==> config.mk <==
export PLATFORM = asap7
export DESIGN_NAME = robm_golden_next
export DESIGN_NICKNAME = d
export VERILOG_FILES = /design/src/rtl/robm_pkg.sv /design/src/rtl/robm_golden_next.sv
export SDC_FILE = /design/constraint.sdc
export NUM_CORES = 1
export LEC_CHECK = 0
export ABC_AREA = 1
export ABC_CLOCK_PERIOD_IN_PS = 200
export BUFFER_PORTS_ARGS = -buffer_cell BUFx4_ASAP7_75t_R
export CORE_MARGIN = 1
export CORE_UTILIZATION = 35
export CORNER = TC
export DETAILED_ROUTE_END_ITERATION = 12
export GPL_ROUTABILITY_DRIVEN = 0
export PLACE_DENSITY = 0.64
export SYNTH_ARGS = -nofsm -noshare
export SYNTH_HDL_FRONTEND = slang
export SYNTH_SLANG_ARGS = --single-unit
==> constraint.sdc <==
# times in ps, capacitances in fF
create_clock -name vclk -period 200
set_input_delay 40 -clock vclk [all_inputs]
set_output_delay 40 -clock vclk [all_outputs]
set_load 2 [all_outputs]
==> src/rtl/robm_pkg.sv <==
// Shared constants for the robm controller and its golden monitors.
package robm_pkg;

    localparam int unsigned X_W  = 12;
    localparam int unsigned Y_W  = 10;
    localparam int unsigned ST_W = 3;

    // Controller state codes; code 0 never appears in a healthy controller.
    localparam logic [ST_W-1:0] S_ILLEGAL = 3'd0;
    localparam logic [ST_W-1:0] S1        = 3'd1;
    localparam logic [ST_W-1:0] S2        = 3'd2;
    localparam logic [ST_W-1:0] S3        = 3'd3;
    localparam logic [ST_W-1:0] S4        = 3'd4;
    localparam logic [ST_W-1:0] S5        = 3'd5;
    localparam logic [ST_W-1:0] S6        = 3'd6;
    localparam logic [ST_W-1:0] S7        = 3'd7;

    // One-hot output constants: yi lives in bit i-1.
    localparam logic [Y_W-1:0] Y1  = 10'b00_0000_0001;
    localparam logic [Y_W-1:0] Y2  = 10'b00_0000_0010;
    localparam logic [Y_W-1:0] Y3  = 10'b00_0000_0100;
    localparam logic [Y_W-1:0] Y4  = 10'b00_0000_1000;
    localparam logic [Y_W-1:0] Y5  = 10'b00_0001_0000;
    localparam logic [Y_W-1:0] Y6  = 10'b00_0010_0000;
    localparam logic [Y_W-1:0] Y7  = 10'b00_0100_0000;
    localparam logic [Y_W-1:0] Y8  = 10'b00_1000_0000;
    localparam logic [Y_W-1:0] Y9  = 10'b01_0000_0000;
    localparam logic [Y_W-1:0] Y10 = 10'b10_0000_0000;

endpackage

==> src/rtl/robm_golden_next.sv <==
// Unlocked golden robm transition/output table: (state, x) -> (exp_y, next_state).
module robm_golden_next
    import robm_pkg::*;
(
    input  logic [ST_W-1:0] state,
    input  logic [X_W-1:0]  x,
    output logic [Y_W-1:0]  exp_y,
    output logic [ST_W-1:0] next_state
);

    // Mealy table; x[i-1] is controller input xi. Illegal code recovers to S1 silently.
    always_comb begin
        exp_y      = '0;
        next_state = S1;
        case (state)
            S1: begin
                if (!x[0]) begin
                    next_state = S1;
                end else if (x[10] && x[11]) begin
                    exp_y = Y4;        next_state = S2;
                end else if (x[10]) begin
                    exp_y = Y7 | Y8;   next_state = S3;
                end else if (x[11]) begin
                    if (x[7]) begin
                        exp_y = Y1 | Y2; next_state = S4;
                    end else if (x[4]) begin
                        exp_y = Y2 | Y3; next_state = S4;
                    end else if (x[5]) begin
                        exp_y = Y10;     next_state = S5;
                    end else begin
                        exp_y = Y4;      next_state = S2;
                    end
                end else begin
                    if (x[9] && x[8]) begin
                        exp_y = Y10;     next_state = S5;
                    end else if (x[9]) begin
                        exp_y = Y1 | Y2; next_state = S4;
                    end else if (x[8]) begin
                        exp_y = Y2 | Y3; next_state = S4;
                    end else begin
                        exp_y = Y4;      next_state = S2;
                    end
                end
            end
            S2: begin
                exp_y = Y5; next_state = S1;
            end
            // The locked controller may divert here; the golden copy always takes the true path.
            S3: begin
                exp_y = Y6; next_state = S6;
            end
            S4: begin
                if (x[3]) begin
                    exp_y = Y4; next_state = S2;
                end else begin
                    next_state = S4;
                end
            end
            S5: begin
                if (x[11]) begin
                    exp_y = Y2 | Y9; next_state = S7;
                end else begin
                    exp_y = Y2 | Y3; next_state = S4;
                end
            end
            S6: begin
                if (x[1]) begin
                    exp_y      = x[2] ? (Y1 | Y2) : (Y2 | Y3);
                    next_state = S4;
                end else begin
                    exp_y = Y4; next_state = S2;
                end
            end
            S7: begin
                if (x[6]) begin
                    exp_y = Y2 | Y3; next_state = S4;
                end else begin
                    next_state = S7;
                end
            end
            default: begin
                exp_y      = '0;
                next_state = S1;
            end
        endcase
    end

endmodule

==> results of run 1 <==
==> cells in the final DEF, fill, tap and decap left out, types with 2 or more instances in the layout <==
cell / count
AOI21x1: 3
AND4x2: 3
AND3x1: 4
BUFx4: 14
NOR2x1: 5
BUFx3: 17
OA21x2: 3
OR3x1: 4
AND2x2: 4
NAND2x2: 6
BUFx6f: 6
NOR3x1: 3
NAND2x1: 4
AND3x4: 2
NAND3x1: 2
OAI21x1: 7
BUFx4f: 9
NOR3x2: 2
INVx1: 8
BUFx12f: 4
==> cell families after synthesis <==
kind of cell / count (synthesis) / share of synthesized area [%]
compound gates: 16 / 23.39
simple gates: 41 / 59.12
buf+inv: 17 / 17.50
==> path summary, 6_finish.rpt <==
kind                   endpoint  cells after the start      from
setup / recovery  next_state[1]                      6  state[1]
hold / removal         exp_y[0]                      4      x[2]
==> where the power goes <==
part	internal (uW)	total (uW)	switching, uW
combinational	38.0	68.3	30.3
clock	0	0	0
sequential	0	0	0
==> metrics by stage <==
stage          total power, uW  TNS, ps  instance area (um^2)
4_1_cts                  65.66   -46.12                 14.19
3_5_place_dp             57.34   -254.3                 12.77
2_1_floorplan            32.31        0                 7.917
5_1_grt                  70.83   -64.93                 14.73
3_3_place_gp             57.13   -245.7                 12.77
6_report                 68.34   -40.68                 14.73
==> layer usage <==
layer  routed length, um  share of wire [%]
M4                    23                 12
M7                     0                  0
M6                     0                  0
M3                    94                 49
M2                    68                 36
M5                     4                2.1
==> cell type report <==
| type | instances | share of cell area (%) |
|---|---|---|
| Inverter | 13 | 5.743 |
| Multi-Input combinational cell | 57 | 47.52 |
| Tap cell | 34 | 6.733 |
| Timing Repair Buffer | 50 | 40.00 |
==> worst max-delay path: cells and delay by family <==
| kind | cells | cell delay (ps) |
|---|---|---|
| and+or+nand+nor | 3 | 80 |
| buffers and inverters | 3 | 46 |
==> timing repair <==
| action | CTS | global route |
|---|---|---|
| hold endpoints to repair | 0 | 0 |
| setup buffers | 2 | 2 |
| gates resized for setup | 32 | 6 |
| setup endpoints to repair | 11 | 10 |
| pin swaps | 19 | 6 |
==> impl_summary.md, run 1 <==
Layout
The number of flip-flops and latches is 0. In the final layout, flip-flops and latches occupy 0 um^2. The fraction of final layout cells with drive strength greater than 1 is 64.17%. Measured on the finished design, the core utilization comes to 68.29%. The footprint of the multi-input gates is 6.998 um^2. The number of diodes is 0.

The area growth from synthesis to layout is 86.00%. The clock buffer instance count of the final layout is 0. The layout filler cell count is 128.

After the flow finishes, the layout carries non-filler instances totaling 154. The net count of the finished layout is 137.

Power and ir drop
The worst ir drop on vdd is 1.603 mV. For this design the static power due to leakage is 0.01506 uW. For this design the ratio of total power to cell area is 4641 nW/um^2.

Die
The die covers 45.64 um^2. The chip width is 6.756 um. The region available for standard cell placement spans 21.56 um^2.

In this run the vertical extent of the chip is 6.756 um. The number of top-level design ports is 28. The initial utilization of the core area, before any placement, comes to 36.71%. The total number of placement rows is 17.

Status
The run finished, with violations left. The final reports fail on negative setup slack.

Logic synthesis
For this run, the number of Yosys warnings is 1. The mean instance size in the synthesized netlist is 0.1070 um^2. Ranked by total cell area, the synthesized netlist is headed by OAI21x1 (10%), NOR3x1 (8.1%), NAND2x2 (7.4%). The netlist uses 26 different library cells. The mapped netlist covers 7.917 um^2. The most used standard cell by instance count after synthesis is INVx1. OAI21x1 takes more of the synthesized area than any other cell. Of the synthesized area, sequential elements account for 0%. The commonest cells after synthesis are INVx1 (9), OAI21x1 (7), NAND2x1 (6), NOR2x1 (6), AND2x2 (5). The post-synthesis net count is 89. The top-area cell type share of the netlist area is 10.31%. After technology mapping, the gate count stands at 74.

STA
The final worst slack is -9.399 ps. The hold slack is 140.2 ps. Setup repair after global routing could not meet its margin everywhere.

For this run, the top clock speed supported by timing is 4.776 GHz. Setup violations remaining at the end of the flow were counted as 6. In the finished design, the share of the clock period the worst path needs comes to 104.7%. The measured slew at the worst slew-check pin is 38.89 ps.

The shortest clock period the worst path allows after layout is 209.4 ps. The number of hold violations in the final report came to 0. Headroom to the max-slew limit came out at 87.85%. The final number of max-transition violations is 0.

Detailed routing
Summed over all layers, the routed wires come to 191 um. Summing over every cut layer, the via total after detailed routing is 807. After detailed routing, the number of remaining DRC violations is 0.

The detail route stage leaves a number of antenna-violating nets equal to 0. In the routed layout, each cell is associated on average with a via count of 5.240. The number of iterations in the first detailed-routing pass is 1. Dividing the detail-routed wire length by the instance count gives 1.240 um. After the first detailed-routing iteration, the DRC count stood at 0.

Placement
The count of input and output buffers is 28. The count of placed standard cells including taps is 150. The estimated wirelength of the detail-placed design is 164 um.

Timing analysis after detailed placement gives a worst setup slack of -34.05 ps.

Global routing
In the global route stage, overall resource usage came out at 5.373%. The total overflow reported by the global router is 0. The first global-routing pass estimated 330 um of wire.

In the global route stage, M2 resource usage came out at 11.29%. The M3 track utilization from global routing is 11.58%. The busiest layer in global routing is M3. The number of global-route vias before repair came to 799. The M4 routing resource usage after global routing is 2.599%.

Entering global routing, the biggest net connects 8 pins.

Critical path
The data arrival at the endpoint of the critical path is 169 ps. The signal on the critical path passes through BUFx12f, INVx8, AND4x2, NAND2x2, NAND3x1, BUFx4f. The critical setup path kind is primary input to primary output.

The largest fanout on the critical path is 7. The element type at the critical path start is a primary input. For this design, the slowest cell found on the critical path is AND4x2. The worst setup path is captured at a primary output. On the worst path, the slowest cell contributes a delay of 47 ps.

At the worst endpoint, the required time is 160 ps.

Clock tree
The number of hold buffers added after CTS was 0.

Flow run
The max-capacitance violation count is 0.

Worst hold path
The min-delay analysis places its worst path in the category primary input to primary output.
No activity file was read; power rests on OpenSTA's default activity.
==> run 2: changes to the inputs <==
--- a/config.mk
+++ b/config.mk
@@ -5,7 +5,6 @@
 export SDC_FILE = /design/constraint.sdc
 export NUM_CORES = 1
 export LEC_CHECK = 0
-export ABC_AREA = 1
 export ABC_CLOCK_PERIOD_IN_PS = 200
 export BUFFER_PORTS_ARGS = -buffer_cell BUFx4_ASAP7_75t_R
 export CORE_MARGIN = 1
@@ -13,7 +12,7 @@
 export CORNER = TC
 export DETAILED_ROUTE_END_ITERATION = 12
 export GPL_ROUTABILITY_DRIVEN = 0
-export PLACE_DENSITY = 0.64
+export PLACE_DENSITY = 0.66
 export SYNTH_ARGS = -nofsm -noshare
 export SYNTH_HDL_FRONTEND = slang
 export SYNTH_SLANG_ARGS = --single-unit
==> run 2 against run 1 <==
Net effect:
- the run still ends with negative setup slack unresolved
- die area decreased by 13%
- power decreased by 12%
- global-route usage increased by 0.54 points
- sequential share of layout area unchanged
- sequential cell count unchanged
- utilization increased by 4.6 points
- combinational power decreased by 12%
- wire length increased by 3.7%
- maximum frequency decreased by 1.2%
- non-clock buffer count decreased by 6
- largest cell class is now buffers
- highest routed layer unchanged
==> impl_summary.md, run 2 <==
Logic synthesis
After synthesis, the largest family of logic cells by area is simple AND/OR/NAND/NOR gates. The complex-gate fraction of the synthesized area is 37.33% (+14 points). The Yosys warning count came to 1 (unchanged). The sequential element share of the synthesized area is 0% (unchanged). The xor and xnor fraction of the mapped netlist area is 2.489% (+2.5 points). The top-area cell type share of the netlist area is 12.22% (+1.9 points).

The post-synthesis simple-gate area fraction is 39.37% (-20 points). Ranked by total cell area, the synthesized netlist is headed by AO21x1 (12%), AND3x1 (8.1%), OR3x1 (8.1%). By count the netlist is led by AO21x1 (9), INVx1 (7), AND3x1 (6), OR3x1 (6), AND2x2 (4). The cell type contributing the most total cell area after synthesis is AO21x1. The synthesized-area fraction occupied by adder cells is 0% (unchanged). The number of instances in the synthesized netlist was 67 (-9.5%). The mean instance size in the synthesized netlist is 0.09618 um^2 (-10%). The post-synthesis net count is 82 (-7.9%). The distinct cell type count after synthesis came to 28 (+7.7%). The cell area after technology mapping is 6.444 um^2 (-19%). Yosys instantiated no cell more often than AO21x1.

Layout
The share of the core filled with cells in the final layout is 72.91% (+4.6 points). The number of flip-flops and latches is 0 (unchanged). The library cell used most frequently in the layout, excluding fill and tap cells, is BUFx3. The fraction of final layout cells with drive strength greater than 1 is 63.21% (-0.96 points). The net count of the finished layout is 123 (-10%). The layout filler cell count is 106 (-17%). In the layout the commonest cells are BUFx3 (14), BUFx4f (11), BUFx6f (10), AO21x1 (9). The clock buffer instance count of the final layout is 0 (unchanged). The storage element area is 0 um^2 (unchanged). Relative to the synthesized area, the layout overhead comes to 93.00%.

The number of standard cells in the layout, taps in and fillers out was 136 (-12%). The number of diodes is 0 (unchanged).

Detailed routing
The remaining routing DRC violations is 0 (unchanged). The average via count per standard cell is 5.838 (+11%). The via total after detailed routing is 794 (-1.6%). The violation count after the first detailed-routing iteration came to 3 (+3). The antenna violation net count after detailed routing is 0 (unchanged). The total detailed-routing wirelength came to 198 um (+3.7%). The number of iterations in the first detailed-routing pass is 2 (+1). The average wire per standard cell is 1.456 um (+17%).

STA
The final number of max-transition violations was 0 (unchanged). The shortest clock period the worst path allows after layout was 211.9 ps (+2.528 ps). The final worst slack came to -11.93 ps (-2.528 ps).

The total of endpoints with negative setup slack in the final report is 10 (+4). The tightest slew margin relative to the limit came to 92.58% (+4.7 points). The measured slew at the worst slew-check pin is 23.74 ps (-15.15 ps).

The final cycle utilization of the critical path came to 106.0% (+1.3 points). Setup repair after global routing could not meet its margin everywhere. The number of hold violations in the final report is 0 (unchanged). The maximum achievable frequency is 4.719 GHz (-1.2%).

Power and ir drop
The total power consumption of the routed design was 59.91 uW (-12%). The total power per unit cell area is 4817 nW/um^2 (+3.8%). The static leakage power is 0.01391 uW (-7.6%). The worst ir drop on vdd is 1.262 mV (-21%).

Critical path
The critical path is of the primary input to primary output type. The largest fanout on the critical path is 5 (-2). The element type at the critical path start is a primary input. STA classifies the critical path endpoint as a primary output.

The required time of the worst setup path is 160 ps (about the same). The data arrival at the endpoint of the critical path is 172 ps (+3 ps).

Die
The total number of placement rows was 15 (-2). The effective utilization at floorplan is 37.77% (+1.1 points). The core region area is 17.06 um^2 (-21%). The die height is 6.290 um (-6.9%). The area of the die was 39.56 um^2 (-13%). The chip width is 6.290 um (-6.9%). The number of top-level design ports was 28 (unchanged).

Worst hold path
The hold-critical path depth was 3 (-1). The worst hold path belongs to the class primary input to primary output.

Clock tree
The cts-stage hold buffer count is 0 (unchanged).

Placement
The estimated wirelength of the detail-placed design was 151.8 um (-7.4%). The count of placed standard cells including taps came to 133 (-11%). The count of input and output buffers was 28 (unchanged).

Status
The flow ran to the end, but the final reports show violations. The final reports fail on negative setup slack.

Global routing
The total overflow reported by the global router is 0 (unchanged). The wire length of the first global-routing pass is 324 um (-1.8%). The global router's overall resource usage is 5.917% (+0.54 points). The number of global-route vias before repair is 771 (-3.5%). The largest net degree at the start of global routing is 9 (+1).

Flow run
The max-capacitance violation count is 0 (unchanged).
==> run 2: cell count changes after synthesis, moves of 3 or more <==
cell / before / now
AO21x1: 1 / 9
NAND2x2: 4 / 0
OAI21x1: 7 / 3
NOR2x1: 6 / 2
AO32x1: 0 / 3
NAND2x1: 6 / 2
NOR3x1: 4 / 0
==> run 2: cells by family (layout without fill, tap and decap cells) <==
| group | after synthesis | in the layout |
|---|---|---|
| xor gates and xnor gates | 1 | 1 |
| buffers and inverters | 16 | 55 |
| and+or+nand+nor | 27 | 27 |
| AOI/OAI and AO/OA | 23 | 23 |
==> run 2: metal layers <==
layer	global-route usage, %	vias up	wire [um]	part of all wire [%]
M7	0	-	0	0
M6	0	0	0	0
M5	2.213	0	13	6.6
M4	1.443	15	11	5.6
M3	11.73	40	90	45
M2	13.21	421	81	41
M1	-	318	-	-
==> run 2: report_power, final <==
part           leakage [uW]  internal [uW]  total (uW)  switching, uW
clock network             0              0           0              0
registers                 0              0           0              0
logic                0.0139           36.6        59.9           23.3
==> run 2: layout make-up <==
class	instances	area, um^2	share of cell area (%)
Inverter	11	0.6998	5.627
Multi-Input combinational cell	51	5.336	42.91
Tap cell	30	0.8748	7.034
Timing Repair Buffer	44	5.526	44.43
==> run 2: critical path, stage by stage <==
cell and delay [ps]:
BUFx12f 15, INVx5 7, AND4x2 38, AND2x4 23, AO32x2 29, BUFx6f 17
==> run 2: worst paths after layout <==
path / start / to
setup / recovery: state[1] / exp_y[1]
hold / removal: state[0] / exp_y[5]
==> run 2: what timing repair did <==
action                                  4_1_cts  5_1_grt
setup buffers                                 3        0
pin swaps                                    20        5
endpoints found under the setup margin       10       10
resized for setup                            46        0
==> run 2: through the flow <==
step	worst slack, ps	instance area (um^2)	hold slack (ps)	setup TNS, ps
floorplan	0.6316	6.809	96.69	0
global placement	-37.50	10.79	144.7	-319.2
detailed placement	-37.45	10.79	144.6	-316.9
CTS	-12.24	12.44	135.2	-69.64
global route	-14.84	12.44	137.1	-100.5
finish	-11.93	12.44	136.0	-73.88
